**src/rtl/ir_carrier_burst_gen.sv**
```systemverilog
`default_nettype none
// ============================================================================
//  Module      : ir_carrier_burst_gen
//  Description : IR LED carrier generator. Drives a 50%-duty square wave at
//                one of three programmable half-periods, either continuously
//                or keyed into bursts of whole carrier periods. Frequency
//                changes and stops land only on period boundaries.
//  Revision    : 1.0 - initial release
// ============================================================================
module ir_carrier_burst_gen #(
    parameter int HALF_1  = 50000,
    parameter int HALF_2  = 25000,
    parameter int HALF_3  = 16667,
    parameter int CNT_W   = 17,
    parameter int BURST_W = 8
) (
    input  logic               CLK100MHZ,
    input  logic               rst,
    input  logic               enable,
    input  logic [1:0]         freq_sel,
    input  logic               mode,
    input  logic [BURST_W-1:0] burst_on,
    input  logic [BURST_W-1:0] burst_off,
    output logic               ir_out,
    output logic               active,
    output logic               period_tick
);

    typedef enum logic [1:0] {
        IDLE    = 2'd0,
        CARRIER = 2'd1,
        GAP     = 2'd2
    } state_t;

    state_t             state_q, state_d;
    logic [CNT_W-1:0]   cnt_q, cnt_d;       // position inside the current half
    logic               phase_q, phase_d;   // 0 = first (high) half, 1 = second half
    logic [CNT_W-1:0]   half_q, half_d;     // latched half-period length H
    logic [BURST_W-1:0] pcnt_q, pcnt_d;     // whole periods completed in this state
    logic               ir_out_q, ir_out_d;
    logic               active_q, active_d;
    logic               tick_q, tick_d;

    logic               w_go;
    logic [CNT_W-1:0]   w_half_sel;
    logic               w_last_half;
    logic               w_boundary;
    logic [BURST_W-1:0] w_done;

    assign w_go        = enable & (freq_sel != 2'b00);
    assign w_last_half = (cnt_q == half_q - CNT_W'(1));
    assign w_boundary  = (state_q != IDLE) && w_last_half && phase_q;
    assign w_done      = pcnt_q + BURST_W'(1);

    // Half-period selected by the current freq_sel (00 never gets latched)
    always_comb begin
        case (freq_sel)
            2'b01:   w_half_sel = CNT_W'(HALF_1);
            2'b10:   w_half_sel = CNT_W'(HALF_2);
            default: w_half_sel = CNT_W'(HALF_3);
        endcase
    end

    // State, counters and registered outputs
    always_ff @(posedge CLK100MHZ) begin
        if (rst) begin
            state_q  <= IDLE;
            cnt_q    <= '0;
            phase_q  <= 1'b0;
            half_q   <= '0;
            pcnt_q   <= '0;
            ir_out_q <= 1'b0;
            active_q <= 1'b0;
            tick_q   <= 1'b0;
        end else begin
            state_q  <= state_d;
            cnt_q    <= cnt_d;
            phase_q  <= phase_d;
            half_q   <= half_d;
            pcnt_q   <= pcnt_d;
            ir_out_q <= ir_out_d;
            active_q <= active_d;
            tick_q   <= tick_d;
        end
    end

    // Next-state logic; outputs are derived from the next state so that the
    // registered outputs line up with the registered state
    always_comb begin
        state_d = state_q;
        cnt_d   = cnt_q;
        phase_d = phase_q;
        half_d  = half_q;
        pcnt_d  = pcnt_q;

        case (state_q)
            IDLE: begin
                cnt_d   = '0;
                phase_d = 1'b0;
                pcnt_d  = '0;
                if (w_go) begin
                    half_d  = w_half_sel;
                    // burst_on=0 in burst mode means no carrier at all
                    state_d = (mode && (burst_on == '0)) ? GAP : CARRIER;
                end
            end
            default: begin
                if ((state_q == GAP) && !w_go) begin
                    // Output is already low in a gap, so stop immediately
                    state_d = IDLE;
                    cnt_d   = '0;
                    phase_d = 1'b0;
                    pcnt_d  = '0;
                end else if (w_boundary) begin
                    cnt_d   = '0;
                    phase_d = 1'b0;
                    if (!w_go) begin
                        state_d = IDLE;
                        pcnt_d  = '0;
                    end else begin
                        half_d = w_half_sel;
                        if (!mode) begin
                            state_d = CARRIER;
                            pcnt_d  = '0;
                        end else if (burst_on == '0) begin
                            state_d = GAP;
                            pcnt_d  = '0;
                        end else if (burst_off == '0) begin
                            state_d = CARRIER;
                            pcnt_d  = '0;
                        end else if (state_q == CARRIER) begin
                            if (w_done == burst_on) begin
                                state_d = GAP;
                                pcnt_d  = '0;
                            end else begin
                                pcnt_d  = w_done;
                            end
                        end else begin
                            if (w_done == burst_off) begin
                                state_d = CARRIER;
                                pcnt_d  = '0;
                            end else begin
                                pcnt_d  = w_done;
                            end
                        end
                    end
                end else if (w_last_half) begin
                    cnt_d   = '0;
                    phase_d = 1'b1;
                end else begin
                    cnt_d   = cnt_q + CNT_W'(1);
                end
            end
        endcase

        ir_out_d = (state_d == CARRIER) && !phase_d;
        active_d = (state_d != IDLE);
        tick_d   = (state_d != IDLE) && phase_d && (cnt_d == half_d - CNT_W'(1));
    end

    assign ir_out      = ir_out_q;
    assign active      = active_q;
    assign period_tick = tick_q;

endmodule
`default_nettype wire
```
**config.mk**
```make
export PLATFORM = ihp-sg13g2
export DESIGN_NAME = ir_carrier_burst_gen
export DESIGN_NICKNAME = d
export VERILOG_FILES = /design/src/rtl/ir_carrier_burst_gen.sv
export SDC_FILE = /design/constraint.sdc
export NUM_CORES = 1
export LEC_CHECK = 0
export ABC_AREA = 1
export BUFFER_PORTS_ARGS = -buffer_cell sg13g2_buf_2
export CAP_MARGIN = 20
export CORE_UTILIZATION = 45
export DETAILED_ROUTE_END_ITERATION = 16
export HOLD_SLACK_MARGIN = 0.08
export SYNTH_ARGS = -nofsm -noshare
export SYNTH_HDL_FRONTEND = slang
export SYNTH_SLANG_ARGS = --single-unit
```
**constraint.sdc**
```tcl
create_clock -name CLK100MHZ -period 4.2 [get_ports CLK100MHZ]
set_clock_uncertainty 0.05 [all_clocks]
set_input_delay 1.26 -clock CLK100MHZ [delete_from_list [all_inputs] [get_ports CLK100MHZ]]
set_output_delay 1.26 -clock CLK100MHZ [all_outputs]
set_load 0.005 [all_outputs]
```
# Yosys cells after proc, flatten, opt, wreduce, memory -nomap -nowiden
# Index checks and enable logic that the tools add are counted.
[classes]
bitwise_logic = 1
muxes = 32
n_eq_ne = 9
add_sub_neg = 4
reduce_logical = 16
[ops]
columns = ["operator", "n"]
rows = [
  ["$mux W17", 8],
  ["$mux W8", 7],
  ["$eq A17 B17 Y1", 2],
  ["$sub A17 B1 Y17 const B", 2],
  ["$pmux W16 S2", 1],
  ["$mux W2", 12],
  ["$add A17 B1 Y17 const B", 1],
  ["$eq A8 B8 Y1", 2],
  ["$logic_not A8 Y1", 2],
  ["$add A8 B1 Y8 const B", 1],
  ["$logic_and A1 B1 Y1", 7],
  ["$eq A2 B1 Y1 const B", 3],
  ["$reduce_bool A2 Y1", 3],
  ["$eq A2 B2 Y1 const B", 2],
  ["$mux W1", 4],
  ["$reduce_or A3 Y1", 1],
  ["$logic_not A1 Y1", 2],
  ["$logic_not A2 Y1", 1],
  ["$and A1 B1 Y1", 1],
]
[word_totals]
word_cells = 70
ff_bits = 48
inputBits = 22

# Depth between registers and ports, before layout
# Gate-level depths: netlist (run 1).
[logic_depth]
word_depth = 14
depth_mapped = 35
mapped_depth_nobuf = 35

# Worst setup path after synthesis (run 1)
# No wires, ideal clock.
[synth_path]
kind = "reg2reg"
start = "reg half_q[0]"
end = "reg tick_q (netlist: period_tick)"
slack_ps = 971
arrival_ps = 3057
stages_incl_launch_ff = 27
n_path_buf = 1
cell_sequence = "dfrbpq_1 -> nor2_2 -> nand4_1 -> nor3_2 -> nand4_1 -> nor3_2 -> nand3_1 -> nor2_2 -> nand3_1 -> nand2_2 -> nand2_2 -> nor2_2 -> nand3_1 -> nand2_2 -> nand2_2 -> buf_2 -> a21oi_2 -> nand4_1 -> nor3_2 -> nand4_1 -> nor3_2 -> nand3_1 -> nor2_1 -> nand2_1 -> nand2_1 -> nand3_1 -> nor2_1"
[synth_between]
elab_chain_cells = 10
[synth_lines]
columns = ["item", "line", "source"]
rows = [
  ["start, declared", "38", "logic [CNT_W-1:0] half_q, half_d;"],
  ["start signal, assigned", "79", "half_q <= half_d;"],
  ["$sub A17 B1 Y17", "51", "assign w_last_half = (cnt_q == half_q - CNT_W'(1));"],
  ["$eq A17 B17 Y1", "51", ""],
  ["$logic_and A1 B1 Y1 (2 in series)", "52", "assign w_boundary = (state_q != IDLE) && w_last_half && phase_q;"],
  ["$mux W17 or $mux W2 (tied branches)", "114", "end else if (w_boundary) begin"],
  ["$mux W17 or $mux W2 (tied branches)", "108", "if ((state_q == GAP) && !w_go) begin"],
  ["$mux W17 or $mux W2 (tied branches)", "96", "case (state_q)"],
  ["$sub A17 B1 Y17 or $reduce_bool A2 Y1 (tied branches)", "158", "tick_d = (state_d != IDLE) && phase_d && (cnt_d == half_d - CNT_W'(1));"],
  ["$eq A17 B17 Y1 or $logic_and A1 B1 Y1 (tied branches)", "158", ""],
  ["$logic_and A1 B1 Y1 (*)", "158", ""],
  ["end signal, assigned", "83", "tick_q <= tick_d;"],
  ["end, declared", "42", "logic tick_q, tick_d;"],
]
# Mark *: on every way between the ends. The rest lies on a longest branch, timed or not.
# A chain may end at the register's enable or synchronous reset.

# Worst setup path after layout (run 1)
# Same ends and word-level chain as after synthesis.

==> flow_summary.yaml, run 1 <==
pwr:
  p_sw_frac: 0.212
  finalPower_w: 0.000981
  ir_drop_v: 0.00417
  switching_power_w: 0.000208
  seqPwrFrac: 0.646
  p_comb_frac: 0.165
  power.leakage_nw: 444
  internal_power_w: 0.000772
  pwr-share-clk: 0.189
  powerDensity_mw_per_mm2: 138
setup_path:
  crit_buf_inv: 2
  critPathRequiredTime_ns: 4.27
  cp_top_family: "simple AND/OR/NAND/NOR gates"
  cp.arrival_ns: 3.89
  r2r-end: "period_tick$_SDFF_PP0_"
  r2r_start: "half_q[0]$_SDFF_PP0_"
  r2r_setup_slack_ns: 0.38
  crit_type: "reg2reg"
  crit_start: "half_q[0]$_SDFF_PP0_"
  cp-end-kind: "flip-flop"
  crit_fanout: 7
  slowest_delay_ns: 0.22
  worst_path_max_delay_cell: "nand4_1"
  ff2ff_path_depth: 28
  cp-start-kind: "flip-flop"
sta:
  setup_viol: 0
  tightest_slew_ns: 0.245
  max-slew-margin-rel: 0.902
  fin_setup_tns_ns: 0
  period_minus_slack_ns: 3.82
  final_hold_viol_count: 0
  min_period_over_period: 0.909
  fmax_mhz: 262
  slew_violations: 0
  rsz0062_at_grt: "no"
  drv_fanout: 0
synth:
  synth_top_area_share: 0.366
  ys_types: 29
  ys_top_cells_by_area: "dfrbpq_1, nand2_1, nor2_1"
  ys_seq_area_frac: 0.366
  synthesis.area_mm2: 0.00643
  synth_top_area_cell: "dfrbpq_1"
  syn_avg_cell_area_um2: 12.5
  synth_cells: 514
  ys_seq_elements: 48
  yosysWarnings: 1
min_path:
  hp-start: "pcnt_q[4]$_SDFFE_PP0P_"
  hold_end: "pcnt_q[4]$_SDFFE_PP0P_"
  hold_depth: 2
  hp-class: "reg2reg"
final_layout:
  final_util: 0.511
  antenna_cells: 0
  fill_cells: 858
  design_area_mm2: 0.00713
  nNetsFinal: 620
  drive_gt1_frac: 0.106
  area_growth_pct: 10.9
  instances_no_fill: 596
clocking:
  cts_tree: "done"
  cts_made_buffers: 9
  cts_num_sinks: 48
  cts.path.max_buffers: 2
  root_buffer: "buf_4"
  clk_pin_slew_ns: 0.05
  clock_latency_ns: 0.24
  h-tree-depth: 3
floorplanning:
  die_h_um: 155
  core.rowCount: 31
  fp.dieW_um: 155
  num_io_pins: 25
  core_area_mm2: 0.0139
  well_tap_count: 0
  start_util: 0.461
  dieArea_mm2: 0.0239
drt:
  wl_per_cell_um: 19.7
  num_vias: 3232
  vias_per_cell: 5.42
  dr.pass1.iters: 4
  routed_wl_mm: 11.7
  drt_drc_violations_left: 0
  ant_nets: 0
  drt_iter0_markers: 248
grt:
  overflow: 0
  grt_start_max_net_pins: 9
  grt_pass1_wl_mm: 19.1
  antenna_found_initial: 0
  track_usage: 0.0693
  grt_pass1_vias: 3215
job:
  maxCapViolCount: 0
status:
  status: "completed"
place:
  place.port_buffers: 24
  placed_cell_area_mm2: 0.00697
  dp.cells: 584
  place_congestion: 0.436
  dp_hpwl_mm: 9.45
logic make-up after synthesis:
logic type / after synthesis / synth area share
simple gates: 289 / 0.374
compound gates: 34 / 0.0533
flops: 48 / 0.366
xor+xnor: 56 / 0.126
other cells: 1 / 0.00113
buf+inv: 86 / 0.0790
synth_stat cells:
cell type	n
a21o_1	3
a21oi_1	14
a21oi_2	2
a22oi_1	7
and2_1	7
and3_1	1
and4_1	1
buf_1	8
buf_2	1
buf_4	1
dfrbpq_1	48
inv_1	69
inv_2	7
nand2_1	92
nand2_2	9
nand2b_1	8
nand3_1	32
nand3b_1	2
nand4_1	9
nor2_1	88
nor2_2	4
nor2b_1	7
nor3_1	17
nor3_2	6
nor4_1	6
o21ai_1	8
tiehi	1
xnor2_1	42
xor2_1	14
state kept, by name (all words and copies together) (netlist names):
register / flops
state_q: 2
pcnt_q: 8
ir_out: 1
cnt_q: 17
phase_q: 1
period_tick: 1
active: 1
half_q: 17
power groups by stage:
stage	Combinational [W]	Sequential (W)	Clock (W)
final	0.000162	0.000633	0.000185
after CTS	0.000159	0.000633	0.000196
after global placement	0.000155	0.000642	0
after floorplan	0.000121	0.000641	0
after global routing	0.000182	0.000633	0.000212
after detailed placement	0.000158	0.000642	0
cell usage in the layout, fill, tap and decap left out, types with 2 or more instances in the layout:
| master | instances |
|---|---|
| nor2_1 | 88 |
| o21ai_1 | 8 |
| a21oi_2 | 2 |
| inv_1 | 69 |
| xor2_1 | 14 |
| buf_4 | 9 |
| a22oi_1 | 7 |
| nor2b_1 | 7 |
| nor2_2 | 4 |
| nand2b_1 | 8 |
| nor3_1 | 17 |
| a21o_1 | 3 |
| nand3_1 | 32 |
| nand2_2 | 9 |
| inv_2 | 7 |
| nand3b_1 | 2 |
| dfrbpq_1 | 48 |
| nor3_2 | 6 |
| buf_2 | 26 |
| tiehi | 48 |
| xnor2_1 | 42 |
| nor4_1 | 6 |
| nand4_1 | 9 |
| and2_1 | 7 |
| nand2_1 | 92 |
| buf_1 | 10 |
| a21oi_1 | 14 |
layer usage:
| metal | global-route usage | part of all wire | up-vias | wire length, um |
|---|---|---|---|---|
| Metal5 | 0 | 0.0010 | - | 12 |
| Metal4 | 0 | 0.024 | 2 | 284 |
| Metal3 | 0.101 | 0.38 | 60 | 4510 |
| Metal2 | 0.187 | 0.59 | 1404 | 6910 |
| Metal1 | - | - | 1766 | - |
worst max-delay path by stage:
stage	end	slack, ns	cells past startpoint
6_report	period_tick$_SDFF_PP0_	0.38	28
5_1_grt	period_tick$_SDFF_PP0_	0.006	28
4_1_cts	period_tick$_SDFF_PP0_	0.30	27
3_5_place_dp	period_tick$_SDFF_PP0_	0.33	26
3_3_place_gp	period_tick$_SDFF_PP0_	0.52	26
2_1_floorplan	period_tick$_SDFF_PP0_	0.97	26
final cells by class:
| cell class | instances | area [um2] | share of cell area |
|---|---|---|---|
| Clock buffer | 9 | 131 | 0.0183 |
| Inverter | 76 | 426 | 0.0598 |
| Multi-Input combinational cell | 379 | 3560 | 0.500 |
| Sequential cell | 48 | 2350 | 0.330 |
| Tie cell | 48 | 348 | 0.0489 |
| Timing Repair Buffer | 36 | 308 | 0.0433 |
metrics by stage:
step / worst slack (ns) / hold WS, ns
global placement: 0.519 / 0.268
finish: 0.384 / 0.286
detailed placement: 0.330 / 0.273
floorplan: 0.971 / 0.237
global route: 0.00618 / 0.306
CTS: 0.302 / 0.287
worst register-to-register path: cells and delay by family, from the launching register on:
| family | cells | stage delay [ns] |
|---|---|---|
| buffers and inverters | 2 | 0.20 |
| and+or+nand+nor | 26 | 3.24 |
| DFF | 1 | 0.21 |
repair_timing:
action | 4_1_cts | 5_1_grt
endpoints found under the setup margin | 0 | 1
endpoints found under the hold margin | 0 | 0
setup buffers | 0 | 3
gates resized for setup | 0 | 0
hold buffers | 0 | 0
(Power assumes the default switching activity.)
==> inputs of run 2 (changes only) <==
--- a/config.mk
+++ b/config.mk
@@ -11,6 +11,7 @@
 export CORE_UTILIZATION = 45
 export DETAILED_ROUTE_END_ITERATION = 16
 export HOLD_SLACK_MARGIN = 0.08
+export PLACE_DENSITY_LB_ADDON = 0.08
 export SYNTH_ARGS = -nofsm -noshare
 export SYNTH_HDL_FRONTEND = slang
 export SYNTH_SLANG_ARGS = --single-unit
==> run 2 against run 1 <==
  * Power down 0.18%
  * Combinational power about the same
  * Critical endpoint unchanged
  * Clock-buffer cell count unchanged
  * Highest routed layer is now Metal4
  * Largest cell class unchanged
  * Largest power group unchanged
  * Setup slack better by 0.011 ns
  * Final cell count up 0.50%
  * Hold slack worse by 0.016 ns
  * Routed wire length down 0.47%
  * Maximum frequency up 0.29%
==> flow_summary.yaml, run 2 (synthesized netlist as in run 1, its figures left out) <==
job:
  maxCapViolCount: 0
drt:
  dr.pass1.iters: 4
  drt_iter0_markers: 150
  routed_wl_mm: 11.7
  vias_per_cell: 5.34
  wl_per_cell_um: 19.5
  drt_drc_violations_left: 0
  num_vias: 3199
  ant_nets: 0
grt:
  grt_start_max_net_pins: 9
  grt_pass1_vias: 3301
  grt_pass1_wl_mm: 18.9
  track_usage: 0.0684
  antenna_found_initial: 0
  overflow: 0
sta:
  slew_violations: 0
  setup_viol: 0
  finalWorstSetupSlack_ns: 0.395
  period_minus_slack_ns: 3.81
  max-slew-margin-rel: 0.896
  min_period_over_period: 0.906
  worst_hold_slack_ns: 0.270
  final_hold_viol_count: 0
  tightest_slew_ns: 0.260
  drv_fanout: 0
  fmax_mhz: 263
setup_path:
  cp-end-kind: "flip-flop"
  worst_path_max_delay_cell: "dfrbpq_1"
  cp-start-kind: "flip-flop"
  ff2ff_path_depth: 31
  cp.arrival_ns: 3.86
  slowest_delay_ns: 0.21
  r2r_start: "half_q[0]$_SDFF_PP0_"
  crit_type: "reg2reg"
  crit_buf_inv: 4
  cp_top_family: "simple AND/OR/NAND/NOR gates"
  critPathRequiredTime_ns: 4.26
  crit_fanout: 8
  r2r_setup_slack_ns: 0.39
  r2r-end: "period_tick$_SDFF_PP0_"
min_path:
  hold_end: "half_q[16]$_SDFF_PP0_"
  hp-start: "half_q[16]$_SDFF_PP0_"
  hold_depth: 2
  hp-class: "reg2reg"
place:
  dp_hpwl_mm: 9.41
  placed_cell_area_mm2: 0.00697
  place_congestion: 0.448
  place.port_buffers: 24
  dp.cells: 584
  pre_cts_slack_ns: 0.281
clocking:
  ctsResizeCount: 0
  clk_pin_slew_ns: 0.05
  h-tree-depth: 3
  cts.path.max_buffers: 2
  cts_num_sinks: 48
  root_buffer: "buf_4"
  cts_tree: "done"
  clock_latency_ns: 0.23
  ctsHoldBuffers: 0
  cts_made_buffers: 9
pwr:
  ir_drop_v: 0.00191
  power.leakage_nw: 438
  powerDensity_mw_per_mm2: 137
final_layout:
  instances_no_fill: 599
  area_growth_pct: 11.2
  reg_top3: "cnt_q: 17 flops, half_q: 17 flops, pcnt_q: 8 flops"
  antenna_cells: 0
  drive_gt1_frac: 0.107
  final_cell_mix: "nand2_1, nor2_1, inv_1"
  fill_cells: 869
  design_area_mm2: 0.00715
  nNetsFinal: 623
  final_common_cell: "nand2_1"
floorplanning:
  well_tap_count: 0
  core_area_mm2: 0.0139
  num_io_pins: 25
  fp.dieW_um: 155
  core.rowCount: 31
  start_util: 0.461
  dieArea_mm2: 0.0239
  die_h_um: 155
status:
  status: "completed"
-- run 2: cell types whose count changed in the layout (fill, tap and decap cells not counted), sizes merged --
cell,previous run,this run
buf,45,48
-- run 2: timing repair --
item	CTS	global route
endpoints found under the hold margin	0	0
setup buffers	0	6
endpoints found under the setup margin	0	1
-- run 2: stage by stage --
stage,power (W),setup TNS [ns],util
6_report,0.000979,0,0.513
5_1_grt,0.00103,-0.00459,0.513
3_5_place_dp,0.000800,0,0.500
2_1_floorplan,0.000762,0,-
3_3_place_gp,0.000798,0,0.500
4_1_cts,0.000982,0,0.509
-- run 2: power by group --
group	total [W]	switching (W)	internal (W)
Sequential	0.000634	0.00000491	0.000629
Combinational	0.000164	0.0000981	0.0000663
Clock	0.000181	0.000102	0.0000790
Total	0.000979	0.000205	0.000774
-- run 2: worst max path at each step --
stage                              to  slack [ns]  cells past startpoint            startpoint
5_1_grt        period_tick$_SDFF_PP0_      -0.005                     30  half_q[0]$_SDFF_PP0_
4_1_cts        period_tick$_SDFF_PP0_        0.26                     27  half_q[0]$_SDFF_PP0_
2_1_floorplan  period_tick$_SDFF_PP0_        0.97                     26  half_q[0]$_SDFF_PP0_
6_report       period_tick$_SDFF_PP0_        0.39                     31  half_q[0]$_SDFF_PP0_
3_5_place_dp   period_tick$_SDFF_PP0_        0.28                     27  half_q[0]$_SDFF_PP0_
3_3_place_gp   period_tick$_SDFF_PP0_        0.44                     29  half_q[0]$_SDFF_PP0_
-- run 2: layer usage --
metal   vias up  wire length (um)  track usage
Metal1     1765                 -            -
Metal2     1380              6250        0.168
Metal3       54              5060        0.112
Metal4        0               355            0
Metal5        -                 0            0
-- run 2: area by class of cell --
class | count | area (um2) | area share
multi-input combinational | 379 | 3560 | 0.498
inverter | 76 | 426 | 0.0596
timing repair buffer | 39 | 332 | 0.0464
sequential | 48 | 2350 | 0.329
clock buffer | 9 | 131 | 0.0183
tie | 48 | 348 | 0.0487
-- run 2: worst min-delay path, stage by stage (launching register included) --
cell and delay, ns:
dfrbpq_1 0.19, nand2_1 0.06, nor2_1 0.04
==> inputs of run 3 (changes only) <==
==> constraint.sdc (replaced) <==
create_clock -name CLK100MHZ -period 4.7 [get_ports CLK100MHZ]
set_clock_uncertainty 0.05 [all_clocks]
set_input_delay 1.41 -clock CLK100MHZ [delete_from_list [all_inputs] [get_ports CLK100MHZ]]
set_output_delay 1.41 -clock CLK100MHZ [all_outputs]
set_load 0.005 [all_outputs]
==> run 3 against run 2 <==
  * Highest routed layer unchanged
  * Largest cell class unchanged
  * Critical path depth fell by 3
  * Critical endpoint unchanged
  * First-iteration DRC count fell by 9.3%
  * Utilization fell by 0.30 points
  * Power fell by 11%
==> flow_summary.yaml, run 3 (synthesized netlist as in run 1, its figures left out) <==
clocking:
  cts.path.max_buffers: 2
  root_buffer: "buf_4"
  cts_made_buffers: 9
  ctsHoldBuffers: 0
  h-tree-depth: 3
  cts_setup_buffers: 0
  cts_num_sinks: 48
  ctsResizeCount: 0
  clock_latency_ns: 0.23
  cts_tree: "done"
  clk_pin_slew_ns: 0.05
drt:
  routed_wl_mm: 11.3
  drt_drc_violations_left: 0
  ant_nets: 0
  wl_per_cell_um: 19.0
  drt_iter0_markers: 136
  vias_per_cell: 5.31
  num_vias: 3156
  dr.pass1.iters: 4
setup_path:
  cp-end-kind: "flip-flop"
  crit_type: "reg2reg"
  slowest_delay_ns: 0.28
  crit_fanout: 6
  worst_path_max_delay_cell: "nand4_1"
  cp-start-kind: "flip-flop"
  critPathRequiredTime_ns: 4.76
  cp.arrival_ns: 4.08
floorplanning:
  die_h_um: 155
  well_tap_count: 0
  core_area_mm2: 0.0139
  dieArea_mm2: 0.0239
  start_util: 0.461
  core.rowCount: 31
  num_io_pins: 25
  fp.dieW_um: 155
pwr:
  power.leakage_nw: 447
  pwr-share-clk: 0.188
  seqPwrFrac: 0.649
  switching_power_w: 0.000183
  internal_power_w: 0.000688
  p_sw_frac: 0.210
  p_comb_frac: 0.163
  ir_drop_v: 0.00190
  finalPower_w: 0.000872
  powerDensity_mw_per_mm2: 123
sta:
  rsz0062_at_grt: "no"
  setup_viol: 0
  fin_setup_tns_ns: 0
  period_minus_slack_ns: 4.03
  fmax_mhz: 248
  min_period_over_period: 0.857
  drv_fanout: 0
  final_hold_viol_count: 0
  slew_violations: 0
  max-slew-margin-rel: 0.831
  tightest_slew_ns: 0.423
  finalWorstSetupSlack_ns: 0.671
grt:
  antenna_found_initial: 0
  grt_pass1_vias: 3183
  grt_start_max_net_pins: 9
  overflow: 0
  track_usage: 0.0668
  grt_pass1_wl_mm: 18.5
status:
  status: "completed"
final_layout:
  nNetsFinal: 618
  area_growth_pct: 10.6
  final_cell_mix: "nand2_1, nor2_1, inv_1"
  drive_gt1_frac: 0.103
  reg_top3: "cnt_q: 17 flops, half_q: 17 flops, pcnt_q: 8 flops"
  final_common_cell: "nand2_1"
  antenna_cells: 0
min_path:
  hp-class: "reg2reg"
place:
  place.port_buffers: 24
  pre_cts_slack_ns: 0.733
  dp_hpwl_mm: 9.17
  place_congestion: 0.476
job:
  maxCapViolCount: 0
[run 3: cell count changes in the layout (fill, tap and decap cells not counted), sizes merged]
cell and change:
buf -5
[run 3: layout make-up]
type | count | area (um2)
inverters | 76 | 426
repair buffers | 34 | 290
flip-flops and latches | 48 | 2350
multi-input cells | 379 | 3560
tie cells | 48 | 348
fillers | 850 | 6840
clock buffers | 9 | 131
[run 3: metal layers]
layer	track usage	vias up	wire [um]
Metal1	-	1763	-
Metal2	0.165	1351	6010
Metal3	0.109	42	5010
Metal4	0	0	280
Metal5	0	-	0
[run 3: power groups by stage]
| stage | Clock [W] | Sequential (W) | Combinational (W) |
|---|---|---|---|
| 2_1_floorplan | 0 | 0.000573 | 0.000108 |
| 3_3_place_gp | 0 | 0.000574 | 0.000140 |
| 3_5_place_dp | 0 | 0.000574 | 0.000141 |
| 4_1_cts | 0.000173 | 0.000565 | 0.000142 |
| 5_1_grt | 0.000188 | 0.000565 | 0.000160 |
| 6_report | 0.000164 | 0.000566 | 0.000142 |
[run 3: worst max-delay path: cells and delay by family (launching register included)]
kind / cells / cell delay [ns]
flip-flops: 1 / 0.21
buffers and inverters: 2 / 0.22
AND/OR/NAND/NOR: 26 / 3.41
[run 3: per-stage QoR]
stage	cell area (um2)	hold WS [ns]	std cells	utilization
final	7110	0.286	594	0.510
after global routing	7110	0.299	594	0.510
after CTS	7110	0.286	594	0.510
after detailed placement	6980	0.273	585	0.500
after global placement	6980	0.265	585	0.500
after floorplan	6770	0.237	561	-
[run 3: path summary, 6_finish.rpt]
check / from / endpoint / slack [ns] / depth (start not counted)
max: half_q[0]$_SDFF_PP0_ / period_tick$_SDFF_PP0_ / 0.67 / 28
min: pcnt_q[3]$_SDFFE_PP0P_ / pcnt_q[3]$_SDFFE_PP0P_ / 0.29 / 2
max reg2reg: half_q[0]$_SDFF_PP0_ / period_tick$_SDFF_PP0_ / 0.67 / 28
min reg2reg: pcnt_q[3]$_SDFFE_PP0P_ / pcnt_q[3]$_SDFFE_PP0P_ / 0.29 / 2
